===== src/rtl/retire_insn_encoder_pkg.sv =====
// Shared types and constants for the retire-side instruction encoder.
//   opcode_t        : uop operation codes, as carried on the ROB commit port
//   M_WIDTH         : PC width
//   LG_PRF_ENTRIES  : register-index width on the uop (low 5 bits are architectural)
//   OPC_* / CSR_*   : RV32 major opcodes and counter CSR numbers
//   enc_*           : field packers for the RV32 instruction formats
package retire_insn_encoder_pkg;

  localparam int M_WIDTH        = 32;
  localparam int LG_PRF_ENTRIES = 6;

  typedef enum logic [6:0] {
    OP_ADDI, OP_SLTI, OP_SLTIU, OP_XORI, OP_ORI, OP_ANDI,
    OP_SLLI, OP_SRLI, OP_SRAI,
    OP_ADD, OP_SUB, OP_SLL, OP_SLT, OP_SLTU, OP_XOR, OP_SRL, OP_SRA, OP_OR, OP_AND,
    OP_MUL, OP_MULH, OP_MULHSU, OP_MULHU, OP_DIV, OP_DIVU, OP_REM, OP_REMU,
    OP_LB, OP_LH, OP_LW, OP_LBU, OP_LHU,
    OP_SB, OP_SH, OP_SW,
    OP_LUI, OP_AUIPC,
    OP_BEQ, OP_BNE, OP_BLT, OP_BGE, OP_BLTU, OP_BGEU,
    OP_JAL, OP_J, OP_JALR, OP_JR, OP_RET,
    OP_NOP, OP_BREAK, OP_MONITOR,
    OP_RDCYCLE, OP_RDCYCLEH, OP_RDINSTRET, OP_RDINSTRETH,
    OP_II
  } opcode_t;

  localparam logic [6:0] OPC_LOAD  = 7'h03;
  localparam logic [6:0] OPC_OPIMM = 7'h13;
  localparam logic [6:0] OPC_AUIPC = 7'h17;
  localparam logic [6:0] OPC_STORE = 7'h23;
  localparam logic [6:0] OPC_OP    = 7'h33;
  localparam logic [6:0] OPC_LUI   = 7'h37;
  localparam logic [6:0] OPC_BR    = 7'h63;
  localparam logic [6:0] OPC_JALR  = 7'h67;
  localparam logic [6:0] OPC_JAL   = 7'h6f;
  localparam logic [6:0] OPC_SYS   = 7'h73;

  localparam logic [11:0] CSR_CYCLE    = 12'hC00;
  localparam logic [11:0] CSR_CYCLEH   = 12'hC80;
  localparam logic [11:0] CSR_INSTRET  = 12'hC02;
  localparam logic [11:0] CSR_INSTRETH = 12'hC82;

  localparam logic [6:0] F7_BASE   = 7'h00;
  localparam logic [6:0] F7_ALT    = 7'h20;
  localparam logic [6:0] F7_MULDIV = 7'h01;

  localparam logic [31:0] INSN_NOP     = 32'h0000_0013;
  localparam logic [31:0] INSN_BREAK   = 32'h0000_0073;
  localparam logic [31:0] INSN_MONITOR = 32'h0010_0073;

  function automatic logic [31:0] enc_r(input logic [6:0] f7, input logic [4:0] rs2,
                                        input logic [4:0] rs1, input logic [2:0] f3,
                                        input logic [4:0] rd, input logic [6:0] opc);
    return {f7, rs2, rs1, f3, rd, opc};
  endfunction

  function automatic logic [31:0] enc_i(input logic [11:0] imm, input logic [4:0] rs1,
                                        input logic [2:0] f3, input logic [4:0] rd,
                                        input logic [6:0] opc);
    return {imm, rs1, f3, rd, opc};
  endfunction

  function automatic logic [31:0] enc_s(input logic [11:0] imm, input logic [4:0] rs2,
                                        input logic [4:0] rs1, input logic [2:0] f3);
    return {imm[11:5], rs2, rs1, f3, imm[4:0], OPC_STORE};
  endfunction

  function automatic logic [31:0] enc_b(input logic [12:1] off, input logic [4:0] rs2,
                                        input logic [4:0] rs1, input logic [2:0] f3);
    return {off[12], off[10:5], rs2, rs1, f3, off[4:1], off[11], OPC_BR};
  endfunction

  function automatic logic [31:0] enc_u(input logic [19:0] imm, input logic [4:0] rd,
                                        input logic [6:0] opc);
    return {imm, rd, opc};
  endfunction

  function automatic logic [31:0] enc_j(input logic [20:1] off, input logic [4:0] rd);
    return {off[20], off[10:1], off[11], off[19:12], rd, OPC_JAL};
  endfunction

endpackage


===== src/rtl/retire_insn_encoder_pack.sv =====
// rv_insn_pack: purely combinational re-encoder from a retired uop to its
// canonical RV32IM instruction word.
//   op, rd, rs1, rs2, rvimm, pc : uop fields (register indices already 5 bits)
//   insn                        : encoded word, 0 when bad
//   bad                         : op unknown/illegal or PC-relative offset unencodable
module rv_insn_pack
  import retire_insn_encoder_pkg::*;
(
  input  opcode_t              op,
  input  logic [4:0]           rd,
  input  logic [4:0]           rs1,
  input  logic [4:0]           rs2,
  input  logic [31:0]          rvimm,
  input  logic [M_WIDTH-1:0]   pc,
  output logic [31:0]          insn,
  output logic                 bad
);

  logic [31:0] off;
  logic        br_bad;
  logic        jal_bad;
  logic [31:0] word;
  logic        unk;
  logic        range_bad;

  // rvimm carries the absolute target for PC-relative ops; recover the offset.
  assign off = rvimm - 32'(pc);

  // Sign-fit means every bit above the field's sign bit equals it.
  assign br_bad  = ~((&off[31:12]) | ~(|off[31:12])) | off[0];
  assign jal_bad = ~((&off[31:20]) | ~(|off[31:20])) | off[0];

  always_comb begin
    word      = '0;
    unk       = 1'b0;
    range_bad = 1'b0;
    case (op)
      OP_ADDI   : word = enc_i(rvimm[11:0], rs1, 3'b000, rd, OPC_OPIMM);
      OP_SLTI   : word = enc_i(rvimm[11:0], rs1, 3'b010, rd, OPC_OPIMM);
      OP_SLTIU  : word = enc_i(rvimm[11:0], rs1, 3'b011, rd, OPC_OPIMM);
      OP_XORI   : word = enc_i(rvimm[11:0], rs1, 3'b100, rd, OPC_OPIMM);
      OP_ORI    : word = enc_i(rvimm[11:0], rs1, 3'b110, rd, OPC_OPIMM);
      OP_ANDI   : word = enc_i(rvimm[11:0], rs1, 3'b111, rd, OPC_OPIMM);
      OP_SLLI   : word = enc_r(F7_BASE, rvimm[4:0], rs1, 3'b001, rd, OPC_OPIMM);
      OP_SRLI   : word = enc_r(F7_BASE, rvimm[4:0], rs1, 3'b101, rd, OPC_OPIMM);
      OP_SRAI   : word = enc_r(F7_ALT,  rvimm[4:0], rs1, 3'b101, rd, OPC_OPIMM);
      OP_ADD    : word = enc_r(F7_BASE, rs2, rs1, 3'b000, rd, OPC_OP);
      OP_SUB    : word = enc_r(F7_ALT,  rs2, rs1, 3'b000, rd, OPC_OP);
      OP_SLL    : word = enc_r(F7_BASE, rs2, rs1, 3'b001, rd, OPC_OP);
      OP_SLT    : word = enc_r(F7_BASE, rs2, rs1, 3'b010, rd, OPC_OP);
      OP_SLTU   : word = enc_r(F7_BASE, rs2, rs1, 3'b011, rd, OPC_OP);
      OP_XOR    : word = enc_r(F7_BASE, rs2, rs1, 3'b100, rd, OPC_OP);
      OP_SRL    : word = enc_r(F7_BASE, rs2, rs1, 3'b101, rd, OPC_OP);
      OP_SRA    : word = enc_r(F7_ALT,  rs2, rs1, 3'b101, rd, OPC_OP);
      OP_OR     : word = enc_r(F7_BASE, rs2, rs1, 3'b110, rd, OPC_OP);
      OP_AND    : word = enc_r(F7_BASE, rs2, rs1, 3'b111, rd, OPC_OP);
      OP_MUL    : word = enc_r(F7_MULDIV, rs2, rs1, 3'b000, rd, OPC_OP);
      OP_MULH   : word = enc_r(F7_MULDIV, rs2, rs1, 3'b001, rd, OPC_OP);
      OP_MULHSU : word = enc_r(F7_MULDIV, rs2, rs1, 3'b010, rd, OPC_OP);
      OP_MULHU  : word = enc_r(F7_MULDIV, rs2, rs1, 3'b011, rd, OPC_OP);
      OP_DIV    : word = enc_r(F7_MULDIV, rs2, rs1, 3'b100, rd, OPC_OP);
      OP_DIVU   : word = enc_r(F7_MULDIV, rs2, rs1, 3'b101, rd, OPC_OP);
      OP_REM    : word = enc_r(F7_MULDIV, rs2, rs1, 3'b110, rd, OPC_OP);
      OP_REMU   : word = enc_r(F7_MULDIV, rs2, rs1, 3'b111, rd, OPC_OP);
      OP_LB     : word = enc_i(rvimm[11:0], rs1, 3'b000, rd, OPC_LOAD);
      OP_LH     : word = enc_i(rvimm[11:0], rs1, 3'b001, rd, OPC_LOAD);
      OP_LW     : word = enc_i(rvimm[11:0], rs1, 3'b010, rd, OPC_LOAD);
      OP_LBU    : word = enc_i(rvimm[11:0], rs1, 3'b100, rd, OPC_LOAD);
      OP_LHU    : word = enc_i(rvimm[11:0], rs1, 3'b101, rd, OPC_LOAD);
      OP_SB     : word = enc_s(rvimm[11:0], rs2, rs1, 3'b000);
      OP_SH     : word = enc_s(rvimm[11:0], rs2, rs1, 3'b001);
      OP_SW     : word = enc_s(rvimm[11:0], rs2, rs1, 3'b010);
      OP_LUI    : word = enc_u(rvimm[31:12], rd, OPC_LUI);
      OP_AUIPC  : word = enc_u(off[31:12], rd, OPC_AUIPC);
      OP_BEQ    : begin word = enc_b(off[12:1], rs2, rs1, 3'b000); range_bad = br_bad; end
      OP_BNE    : begin word = enc_b(off[12:1], rs2, rs1, 3'b001); range_bad = br_bad; end
      OP_BLT    : begin word = enc_b(off[12:1], rs2, rs1, 3'b100); range_bad = br_bad; end
      OP_BGE    : begin word = enc_b(off[12:1], rs2, rs1, 3'b101); range_bad = br_bad; end
      OP_BLTU   : begin word = enc_b(off[12:1], rs2, rs1, 3'b110); range_bad = br_bad; end
      OP_BGEU   : begin word = enc_b(off[12:1], rs2, rs1, 3'b111); range_bad = br_bad; end
      OP_JAL    : begin word = enc_j(off[20:1], rd);   range_bad = jal_bad; end
      OP_J      : begin word = enc_j(off[20:1], 5'd0); range_bad = jal_bad; end
      OP_JALR   : word = enc_i(rvimm[11:0], rs1, 3'b000, rd,   OPC_JALR);
      OP_JR     : word = enc_i(rvimm[11:0], rs1, 3'b000, 5'd0, OPC_JALR);
      OP_RET    : word = enc_i(12'd0,       rs1, 3'b000, 5'd0, OPC_JALR);
      OP_NOP    : word = INSN_NOP;
      OP_BREAK  : word = INSN_BREAK;
      OP_MONITOR: word = INSN_MONITOR;
      OP_RDCYCLE   : word = enc_i(CSR_CYCLE,    5'd0, 3'b010, rd, OPC_SYS);
      OP_RDCYCLEH  : word = enc_i(CSR_CYCLEH,   5'd0, 3'b010, rd, OPC_SYS);
      OP_RDINSTRET : word = enc_i(CSR_INSTRET,  5'd0, 3'b010, rd, OPC_SYS);
      OP_RDINSTRETH: word = enc_i(CSR_INSTRETH, 5'd0, 3'b010, rd, OPC_SYS);
      default   : unk = 1'b1;
    endcase
  end

  assign bad  = unk | range_bad;
  assign insn = bad ? '0 : word;

endmodule


===== src/rtl/retire_insn_encoder.sv =====
// retire_insn_encoder: re-encodes retired uops into canonical RV32IM words and
// queues them (with their PC) in a DEPTH-entry FIFO for the co-sim checker.
//   clk, reset_n (async, active-low)
//   in_valid/in_ready + in_op/in_dst/in_srcA/in_srcB/in_rvimm/in_pc : commit side
//   out_valid/out_ready + out_insn/out_pc/out_bad                  : trace side
// Optional: define ENC_ERR_COUNT_EN to add err_count (saturating count of bad
// pushes) and err_sticky (set on first bad push, cleared only by reset).
module retire_insn_encoder
  import retire_insn_encoder_pkg::*;
#(
  parameter int DEPTH    = 4,
  parameter int LG_DEPTH = $clog2(DEPTH)
) (
  input  logic                        clk,
  input  logic                        reset_n,
  input  logic                        in_valid,
  output logic                        in_ready,
  input  opcode_t                     in_op,
  input  logic [LG_PRF_ENTRIES-1:0]   in_dst,
  input  logic [LG_PRF_ENTRIES-1:0]   in_srcA,
  input  logic [LG_PRF_ENTRIES-1:0]   in_srcB,
  input  logic [31:0]                 in_rvimm,
  input  logic [M_WIDTH-1:0]          in_pc,
  output logic                        out_valid,
  input  logic                        out_ready,
  output logic [31:0]                 out_insn,
  output logic [M_WIDTH-1:0]          out_pc,
  output logic                        out_bad
`ifdef ENC_ERR_COUNT_EN
  ,
  output logic [31:0]                 err_count,
  output logic                        err_sticky
`endif
);

  localparam logic [LG_DEPTH:0] CNT_FULL = (LG_DEPTH+1)'(DEPTH);

  logic [31:0]         enc_insn;
  logic                enc_bad;
  logic [31:0]         insn_mem [DEPTH];
  logic [M_WIDTH-1:0]  pc_mem   [DEPTH];
  logic [DEPTH-1:0]    bad_mem;
  logic [LG_DEPTH-1:0] rd_ptr;
  logic [LG_DEPTH-1:0] wr_ptr;
  logic [LG_DEPTH:0]   count;
  logic                push;
  logic                pop;
  logic                unused_prf_hi;

  // Only the architectural part of the register indices is encoded.
  assign unused_prf_hi = ^{in_dst[LG_PRF_ENTRIES-1:5], in_srcA[LG_PRF_ENTRIES-1:5],
                           in_srcB[LG_PRF_ENTRIES-1:5]};

  rv_insn_pack u_pack (
    .op    (in_op),
    .rd    (in_dst[4:0]),
    .rs1   (in_srcA[4:0]),
    .rs2   (in_srcB[4:0]),
    .rvimm (in_rvimm),
    .pc    (in_pc),
    .insn  (enc_insn),
    .bad   (enc_bad)
  );

  assign out_valid = (count != '0);
  assign pop       = out_valid & out_ready;
  // A full FIFO still accepts when the head leaves in the same cycle.
  assign in_ready  = (count < CNT_FULL) | pop;
  assign push      = in_valid & in_ready;

  // Head fields are masked so a reset (async count clear) zeroes them at once.
  assign out_insn = out_valid ? insn_mem[rd_ptr] : '0;
  assign out_pc   = out_valid ? pc_mem[rd_ptr]   : '0;
  assign out_bad  = out_valid & bad_mem[rd_ptr];

  always_ff @(posedge clk) begin
    if (push) begin
      insn_mem[wr_ptr] <= enc_insn;
      pc_mem[wr_ptr]   <= in_pc;
      bad_mem[wr_ptr]  <= enc_bad;
    end
  end

  always_ff @(posedge clk or negedge reset_n) begin
    if (!reset_n) begin
      rd_ptr <= '0;
      wr_ptr <= '0;
      count  <= '0;
    end else begin
      if (push) wr_ptr <= wr_ptr + LG_DEPTH'(1);
      if (pop)  rd_ptr <= rd_ptr + LG_DEPTH'(1);
      case ({push, pop})
        2'b10:   count <= count + (LG_DEPTH+1)'(1);
        2'b01:   count <= count - (LG_DEPTH+1)'(1);
        default: count <= count;
      endcase
    end
  end

`ifdef ENC_ERR_COUNT_EN
  always_ff @(posedge clk or negedge reset_n) begin
    if (!reset_n) begin
      err_count  <= '0;
      err_sticky <= 1'b0;
    end else if (push && enc_bad) begin
      if (err_count != '1) err_count <= err_count + 32'd1;
      err_sticky <= 1'b1;
    end
  end
`endif

endmodule


===== config.mk =====
export PLATFORM = asap7
export DESIGN_NAME = retire_insn_encoder
export DESIGN_NICKNAME = d
export VERILOG_FILES = /design/src/rtl/retire_insn_encoder_pkg.sv /design/src/rtl/retire_insn_encoder_pack.sv /design/src/rtl/retire_insn_encoder.sv
export SDC_FILE = /design/constraint.sdc
export NUM_CORES = 1
export LEC_CHECK = 0
export BUFFER_PORTS_ARGS = -buffer_cell BUFx4_ASAP7_75t_R
export CAP_MARGIN = 20
export CORE_ASPECT_RATIO = 0.7
export CORE_UTILIZATION = 55
export CORNER = WC
export DETAILED_ROUTE_END_ITERATION = 10
export PLACE_DENSITY = 0.79
export REMOVE_ABC_BUFFERS = 1
export SLEW_MARGIN = 10
export SYNTH_ARGS = -nofsm -noshare
export SYNTH_HDL_FRONTEND = slang
export SYNTH_SLANG_ARGS = --single-unit

===== constraint.sdc =====
# times in ps, capacitances in fF
create_clock -name clk -period 830 [get_ports clk]
set_input_delay 83 -clock clk [delete_from_list [all_inputs] [get_ports clk]]
set_output_delay 83 -clock clk [all_outputs]
set_load 5 [all_outputs]

==> results of run 1 <==
-- metrics by stage --
step	TNS (ps)	util (%)
global placement	-5515	61.4
floorplan	-118059	-
detailed placement	-5941	61.4
global route	0	62.8
CTS	0	62.8
finish	0	62.8
-- repair_timing --
action / in CTS / in global routing
endpoints found under the hold margin: 7 / 0
resized for setup: 0 / 0
setup buffers: 0 / 0
hold buffers: 2 / 0
-- power by group --
group | switching [mW] | internal (mW)
sequential | 0.101 | 0.571
combinational | 0.415 | 0.449
clock | 0.101 | 0.110
total | 0.618 | 1.13
-- cell families after synthesis --
logic type	Yosys count
buffers and inverters	335
AND/OR/NAND/NOR	622
AO/OA/AOI/OAI	669
other	1
adder cells (fa/ha/maj)	17
flip-flops	263
XOR/XNOR	60
-- layout make-up --
class                   count  area (sq um)
clock inverters             3         0.321
multi-input cells        1368           146
well taps                 161          4.69
inverters                 197          8.65
flip-flops and latches    263          77.3
tie cells                   7         0.306
fillers                  2202           162
repair buffers            322          29.4
clock buffers              23          5.58
-- per-layer routing --
layer / global-route usage [%] / part of all wire [%] / routed length [um]
M2: 31.6 / 36 / 2080
M6: 0 / 0.017 / 1
M3: 24.1 / 45 / 2590
M4: 3.84 / 15 / 885
M7: 0 / 0 / 0
M5: 2.94 / 3.9 / 224
-- worst min path at each step --
| stage | from | end | cells past startpoint |
|---|---|---|---|
| 3_3_place_gp | insn_mem[3][7] | insn_mem[3][7] | 1 |
| 5_1_grt | in_pc[22] | pc_mem[3][22] | 2 |
| 4_1_cts | in_pc[20] | pc_mem[3][20] | 2 |
| 2_1_floorplan | reset_n | count[0] | 0 |
| 3_5_place_dp | insn_mem[1][17] | insn_mem[1][17] | 1 |
| 6_report | in_pc[31] | pc_mem[2][31] | 2 |
-- flip-flops by register name, summed over array words and instances (netlist names) --
| register | cells |
|---|---|
| bad_mem | 4 |
| pc_mem | 128 |
| insn_mem | 124 |
| count | 3 |
| wr_ptr | 2 |
| rd_ptr | 2 |
-- synth_stat cells (35+ instances only) --
master / count / area share [%]
INVx1: 197 / 3.5
DFFHQNx1: 256 / 31
AND2x2: 139 / 5.0
OA21x2: 96 / 4.0
BUFx2: 122 / 3.6
OR2x2: 35 / 1.3
AND3x1: 41 / 1.5
OAI22x1: 117 / 7.0
NAND2x1: 266 / 9.5
OA211x2: 141 / 6.7
NOR2x1: 78 / 2.8
AO21x1: 197 / 7.1
==> impl_metrics.yaml, run 1 <==
detailed_routing:
  wl_per_cell_um: 2.46
  wirelength_mm: 5.77
  drcViolationCount: 0
  dr.pass1.iters: 6
  vias: 19000
  viasPerCell: 8.12
  ant_nets: 0
  first_iter_violations: 535
yosys:
  ys.flop_type: "DFFHQNx1"
  synth.distinct_cells: 41
  ys_warn_count: 1
  synth_compound_area_share_pct: 32.2
  syn_area_sq_um: 244
  synth_simple_gate_area_share_pct: 22.8
  synthAdderAreaFrac_pct: 0.945
  synth_xor_area_share_pct: 4.01
  synth_comb_area_leader: "compound AO/OA/AOI/OAI gates"
  synth-seq-area-share_pct: 31.7
  synth_seq_cells: 263
  synth_area_per_cell_sq_um: 0.124
  synth-async-reset-ratio_pct: 2.66
  synthCells: 1967
grt:
  grt_pass1_wl_mm: 8.86
  grt_pass1_vias: 16900
  overflow: 0
  gr-usage-all-layers_pct: 12.8
  grt_max_degree: 66
cts:
  cts_buffers: 15
  cts_root_buf: "BUFx8"
  clkTransAtPathRegs_ps: 26
  cts_tree: "built"
  ctsLongestPathBuffers: 3
  clk_latency_ps: 122
  clock-sinks: 263
  htreeDepth: 1
timing:
  holdWs_ps: 10.9
  hold_violations: 0
  finalCritPeriodShare_pct: 93.9
  slew_headroom_pct: 5.65
  finalSetupViolCount: 0
  worstMarginPinSlew_ps: 302
  skew_ps: 9.37
  rsz0062_at_grt: "no"
  slew_violations: 0
  setup_slack_ps: 50.5
  max_freq_ghz: 1.28
  min_period_ps: 779
worst_setup_path:
  cp-start-kind: "input port"
  critPathArrivalTime_ps: 866
  crit_type: "input port to flip-flop"
  reg2reg_slack_ps: 252
  r2r-start: "count[2]"
  worst-path-buf-inv: 3
  cp.required_ps: 917
  path_common_cell: "MAJx2"
  cp_cell_sequence: "BUFx4, INVx1, NOR2x1, FAx1, MAJx2, MAJx2, AO221x1, OA211x2, OR3x1, AND2x2, AO21x1, OR5x1, OR4x1, AO211x2, BUFx2, OAI22x1"
  cp.depth: 16
  crit_end: "insn_mem[0][18]"
  startpoint: "in_pc[0]"
  r2r_cells: 7
  path_max_fanout: 12
  r2r-end: "insn_mem[3][13]"
  crit_path_end_kind: "flip-flop"
  critPathMaxStageDelay_ps: 75
  crit_family: "simple AND/OR/NAND/NOR gates"
  slowest_stage: "OR5x1"
floorplanning:
  core_area_sq_um: 434
  io-pin-count: 160
  core.rowCount: 64
  dieHeight_um: 19.6
  die_w_um: 27.2
  die-area_sq_um: 533
  start_util_pct: 56.2
pwr:
  power_leakage_nw: 3160
  power_mw: 1.75
  ir_drop_uv: 2370
  power_density_nw_per_um2: 6430
place:
  postPlaceCellArea_sq_um: 266
  pre_cts_slack_ps: -57.3
  dp_cells: 2316
  portBuffers: 156
  place_congestion: 0.655
  dp.final_hpwl_mm: 4.29
job:
  drv_cap: 0
finish:
  stdcell_count: 2344
  final_cell_mix: "NAND2x1 (266), DFFHQNx1 (256), AO21x1 (197)"
  area_delta_synth_final_pct: 11.8
  antennaDiodeCount: 0
  mostFrequentLayoutCell: "NAND2x1"
  finalInstanceArea_sq_um: 272
  nets: 2268
  drive_gt1_share_pct: 39.0
worst_hold_path:
  hold_class: "input port to flip-flop"
outcome:
  status: "finished, final reports clean"
No activity file was read; power rests on OpenSTA's default activity.
==> inputs of run 2 (changes only) <==
--- a/config.mk
+++ b/config.mk
@@ -11,6 +11,7 @@
 export CORE_UTILIZATION = 55
 export CORNER = WC
 export DETAILED_ROUTE_END_ITERATION = 10
+export GPL_TIMING_DRIVEN = 0
 export PLACE_DENSITY = 0.79
 export REMOVE_ABC_BUFFERS = 1
 export SLEW_MARGIN = 10
==> impl_metrics.yaml, run 2 (same netlist as run 1, synthesis figures left out) <==
grt:
  gr-usage-all-layers_pct: 12.6
  grt_pass1_wl_mm: 8.77
  grt_max_degree: 34
  grt_pass1_vias: 16800
  overflow: 0
place:
  place_congestion: 0.623
  portBuffers: 156
  dp.final_hpwl_mm: 4.52
finish:
  drive_gt1_share_pct: 38.1
  fillerInstances: 2231
  mostFrequentLayoutCell: "NAND2x1"
  area_delta_synth_final_pct: 13.7
  top_regs: "pc_mem: 128 flops, insn_mem: 124 flops, bad_mem: 4 flops"
  final_cell_mix: "NAND2x1 (266), DFFHQNx1 (256), AO21x1 (197)"
  nets: 2230
  final_util_pct: 63.8
  largest_reg_flops: 128
  largest_register: "pc_mem"
  antennaDiodeCount: 0
worst_setup_path:
  slowest_stage: "OR5x1"
  r2r-start: "count[2]"
  startpoint: "in_pc[0]"
  crit_path_end_kind: "flip-flop"
  cp.required_ps: 924
  reg2reg_slack_ps: 173
  path_max_fanout: 14
  r2r-end: "insn_mem[0][18]"
  critPathMaxStageDelay_ps: 72
  critPathArrivalTime_ps: 913
  cp_cell_sequence: "BUFx4, INVx2, NOR2x1, FAx1, MAJx2, MAJx2, AO221x1, OA211x2, OR3x1, AND2x2, AO21x1, OR5x1, OR4x1, AO211x2, BUFx6f, BUFx16f, BUFx12, OAI22x1"
  path_common_cell: "MAJx2"
  worst-path-buf-inv: 5
  r2r_cells: 11
  crit_type: "input port to flip-flop"
  crit_family: "simple AND/OR/NAND/NOR gates"
  cp-start-kind: "input port"
pwr:
  power_mw: 1.79
  power_density_nw_per_um2: 6470
  power_leakage_nw: 3440
  ir_drop_uv: 2390
detailed_routing:
  wl_per_cell_um: 2.48
  first_iter_violations: 591
  viasPerCell: 8.22
  wirelength_mm: 5.73
  drcViolationCount: 0
  dr.pass1.iters: 4
  vias: 19000
  ant_nets: 0
timing:
  max_freq_ghz: 1.22
  holdWs_ps: 11.5
  skew_ps: 7.88
  min_period_ps: 819
  slew_headroom_pct: 34.0
  worstMarginPinSlew_ps: 211
  finalCritPeriodShare_pct: 98.7
  hold_violations: 0
  finalSetupViolCount: 0
  slew_violations: 0
worst_hold_path:
  whs_endpoint: "pc_mem[2][21]"
  hold_path_startpoint: "in_pc[21]"
  hold_depth: 2
  hold_class: "input port to flip-flop"
cts:
  cts_buffers: 15
  ctsLongestPathBuffers: 3
  htreeDepth: 1
  cts_root_buf: "BUFx8"
  clkTransAtPathRegs_ps: 25
  cts_tree: "built"
  clock-sinks: 263
  clk_latency_ps: 120
outcome:
  status: "finished, final reports clean"
job:
  drv_cap: 0
floorplanning:
  start_util_pct: 56.2
  io-pin-count: 160
  die_w_um: 27.2
  die-area_sq_um: 533
  core.rowCount: 64
  dieHeight_um: 19.6
  core_area_sq_um: 434
## run 2: cell count changes in the layout (fill, tap and decap cells not counted), sizes merged
| cell | before | now |
|---|---|---|
| BUF | 345 | 308 |
| INV | 200 | 199 |
## run 2: cell type report
| class | instances | area [sq um] | area share [%] |
|---|---|---|---|
| clock buffers | 24 | 5.66 | 2.04 |
| flip-flops and latches | 263 | 77.3 | 27.9 |
| clock inverters | 2 | 0.219 | 0.0789 |
| well taps | 161 | 4.69 | 1.69 |
| inverters | 197 | 8.66 | 3.13 |
| tie cells | 7 | 0.306 | 0.111 |
| multi-input cells | 1368 | 146 | 52.8 |
| repair buffers | 284 | 33.9 | 12.2 |
## run 2: layer usage
| layer | global-route usage [%] | wire length (um) | vias to the layer above |
|---|---|---|---|
| M7 | 0 | 0 | - |
| M6 | 0 | 9 | 2 |
| M5 | 3.44 | 272 | 12 |
| M4 | 3.28 | 780 | 177 |
| M3 | 24.0 | 2590 | 1350 |
| M2 | 30.9 | 2080 | 10300 |
| M1 | - | - | 7140 |
## run 2: worst max-delay path by stage
stage                      endpoint  depth (start not counted)  slack, ps
finish              insn_mem[1][22]                         18         11
global route             out_pc[24]                         13         -2
CTS                 insn_mem[1][30]                         19        0.3
detailed placement  insn_mem[1][25]                         16       -222
global placement       out_insn[13]                          3      -1273
floorplan               out_insn[0]                          2       -925
## run 2: metrics by stage
step	instance area, sq um	setup slack, ps	setup TNS (ps)	instances
after floorplan	232	-925	-118059	1835
after global placement	253	-1273	-173747	2152
after detailed placement	270	-222	-18318	2264
after CTS	276	0.276	0	2296
after global routing	277	-1.63	-1.63	2306
final	277	10.8	0	2306
## run 2: power by group
part	switching, mW	internal, mW
sequential	0.100	0.572
combinational	0.424	0.480
clock	0.101	0.111
total	0.625	1.16
## run 2: repair_timing
item                                   CTS  global route
setup buffers                            7            12
cloned                                   0             0
setup endpoints to repair               81            25
pin swaps                                7             6
hold buffers                             2             0
resized for setup                        7             5
endpoints found under the hold margin    7             0
==> inputs of run 3 (changes only) <==
--- a/config.mk
+++ b/config.mk
@@ -5,7 +5,7 @@
 export SDC_FILE = /design/constraint.sdc
 export NUM_CORES = 1
 export LEC_CHECK = 0
-export BUFFER_PORTS_ARGS = -buffer_cell BUFx4_ASAP7_75t_R
+export BUFFER_PORTS_ARGS = -buffer_cell BUFx2_ASAP7_75t_R
 export CAP_MARGIN = 20
 export CORE_ASPECT_RATIO = 0.7
 export CORE_UTILIZATION = 55
==> constraint.sdc (replaced) <==
# times in ps, capacitances in fF
create_clock -name clk -period 685 [get_ports clk]
set_input_delay 68.5 -clock clk [delete_from_list [all_inputs] [get_ports clk]]
set_output_delay 68.5 -clock clk [all_outputs]
set_load 5 [all_outputs]
==> impl_metrics.yaml, run 3 (same netlist as run 1, synthesis figures left out) <==
timing:
  setup_slack_ps: -55.8
  setup_tns_ps: -4806
  worstMarginPinSlew_ps: 208
  finalCritPeriodShare_pct: 108
  hold_violations: 0
  slew_violations: 0
  skew_ps: 11.0
  rsz0062_at_grt: "yes"
  finalSetupViolCount: 117
  max_freq_ghz: 1.35
  min_period_ps: 741
  holdWs_ps: 2.78
  slew_headroom_pct: 34.9
floorplanning:
  die-area_sq_um: 533
  die_w_um: 27.2
  start_util_pct: 56.2
  dieHeight_um: 19.6
  core.rowCount: 64
  io-pin-count: 160
  core_area_sq_um: 434
place:
  pre_cts_slack_ps: -348
  place_congestion: 0.620
  dp_cells: 2269
  dp.final_hpwl_mm: 4.59
  portBuffers: 156
detailed_routing:
  first_iter_violations: 608
  dr.pass1.iters: 4
  ant_nets: 0
  wirelength_mm: 6.01
  wl_per_cell_um: 2.53
  drcViolationCount: 0
  viasPerCell: 8.18
  vias: 19400
pwr:
  power_leakage_nw: 3530
  power_density_nw_per_um2: 7770
  p_switching_uw: 775
  power.internal_mw: 1.42
  pwr-share-clk_pct: 13.0
  p_comb_share_pct: 50.0
  ir_drop_uv: 2960
  p_sw_share_pct: 35.3
  pwr-share-seq_pct: 37.1
finish:
  top_regs: "pc_mem: 128 flops, insn_mem: 124 flops, bad_mem: 4 flops"
  antennaDiodeCount: 0
  area_delta_synth_final_pct: 16.1
  final_cell_mix: "NAND2x1 (266), DFFHQNx1 (256), BUFx2 (201)"
  mostFrequentLayoutCell: "NAND2x1"
  nets: 2299
  stdcell_count: 2376
  fillerInstances: 2080
  largest_register: "pc_mem"
  drive_gt1_share_pct: 40.3
  final_util_pct: 65.2
  largest_reg_flops: 128
worst_setup_path:
  r2r_cells: 11
  r2r-end: "insn_mem[0][17]"
  crit_end: "insn_mem[0][25]"
  crit_path_end_kind: "flip-flop"
  critPathArrivalTime_ps: 831
  cp-start-kind: "input port"
  reg2reg_slack_ps: 18
  startpoint: "in_pc[0]"
  path_max_fanout: 7
  r2r-start: "count[2]"
  cp.required_ps: 775
  crit_type: "input port to flip-flop"
grt:
  grt_pass1_vias: 17200
  gr-usage-all-layers_pct: 13.1
  globalRoute.busiestLayer: "M2"
  grt_max_degree: 35
  grt_pass1_wl_mm: 9.10
  overflow: 0
  grtUsagem4_pct: 3.24
  use_m3_pct: 25.6
  m2_usage_pct: 31.8
job:
  drv_cap: 0
cts:
  ctsLongestPathBuffers: 3
  clk_latency_ps: 123
  htreeDepth: 1
  clock-sinks: 263
  cts_buffers: 16
  clkTransAtPathRegs_ps: 24
  cts_root_buf: "BUFx8"
  cts_tree: "built"
outcome:
  status: "complete, but fails checks"
  violations: "setup timing"
worst_hold_path:
  hold_depth: 2
  hold_class: "input port to flip-flop"
run 3: changes by cell type in the layout (fill, tap and decap cells not counted), sizes merged:
cell / change
CKINVDC: +1
BUF: +70
INV: -1
run 3: final cells by class:
class / instances / area (sq um) / area share (%)
Timing Repair Buffer: 352 / 38.4 / 13.6
Sequential cell: 263 / 77.3 / 27.3
Clock inverter: 2 / 0.423 / 0.149
Multi-Input combinational cell: 1368 / 146 / 51.8
Tie cell: 7 / 0.306 / 0.108
Tap cell: 161 / 4.69 / 1.66
Clock buffer: 26 / 6.60 / 2.33
Inverter: 197 / 8.75 / 3.09
run 3: stage by stage:
| step | power, mW | area [sq um] |
|---|---|---|
| after detailed placement | 1.88 | 266 |
| after global placement | 1.88 | 248 |
| after global routing | 2.26 | 283 |
| after floorplan | 1.72 | 232 |
| final | 2.20 | 283 |
| after CTS | 2.18 | 280 |
run 3: per-layer routing:
metal | up-vias | share of wire (%) | wire [um]
M1 | 7277 | - | -
M2 | 10500 | 35 | 2130
M3 | 1532 | 46 | 2790
M4 | 164 | 14 | 816
M5 | 6 | 4.6 | 275
M6 | 0 | 0.017 | 1
M7 | - | 0 | 0
run 3: worst min-delay path by stage:
stage	startpoint	slack, ps	to
final	in_pc[27]	3	pc_mem[3][27]
after global routing	in_pc[27]	0.5	pc_mem[2][27]
after CTS	in_pc[28]	0.4	pc_mem[1][28]
after detailed placement	reset_n	71	count[0]
after global placement	reset_n	70	count[0]
after floorplan	reset_n	40	count[0]
run 3: worst max-delay path, stage by stage:
cell	delay [ps]
BUFx12f	18
INVx5	10
NOR2x2	17
FAx1	39
MAJx2	56
MAJx2	48
AO221x1	61
OA211x2	63
OR3x1	54
AO21x1	37
OR5x1	72
OR5x1	74
AND3x1	28
AO211x2	50
BUFx6f	37
BUFx16f	33
BUFx16f	33
OAI22x1	21
run 3: timing repair:
item | CTS | global route
endpoints found under the setup margin | 160 | 148
hold buffers | 33 | 1
setup buffers | 34 | 14
pin swaps | 56 | 31
resized for setup | 63 | 40
hold endpoints to repair | 119 | 4
cloned | 4 | 2
run 3: power groups by stage:
stage	logic, mW	clock network (mW)	registers, mW
after CTS	1.08	0.283	0.816
after detailed placement	1.05	0	0.830
after floorplan	0.869	0	0.846
final	1.10	0.285	0.815
after global routing	1.14	0.294	0.824
after global placement	1.02	0	0.859
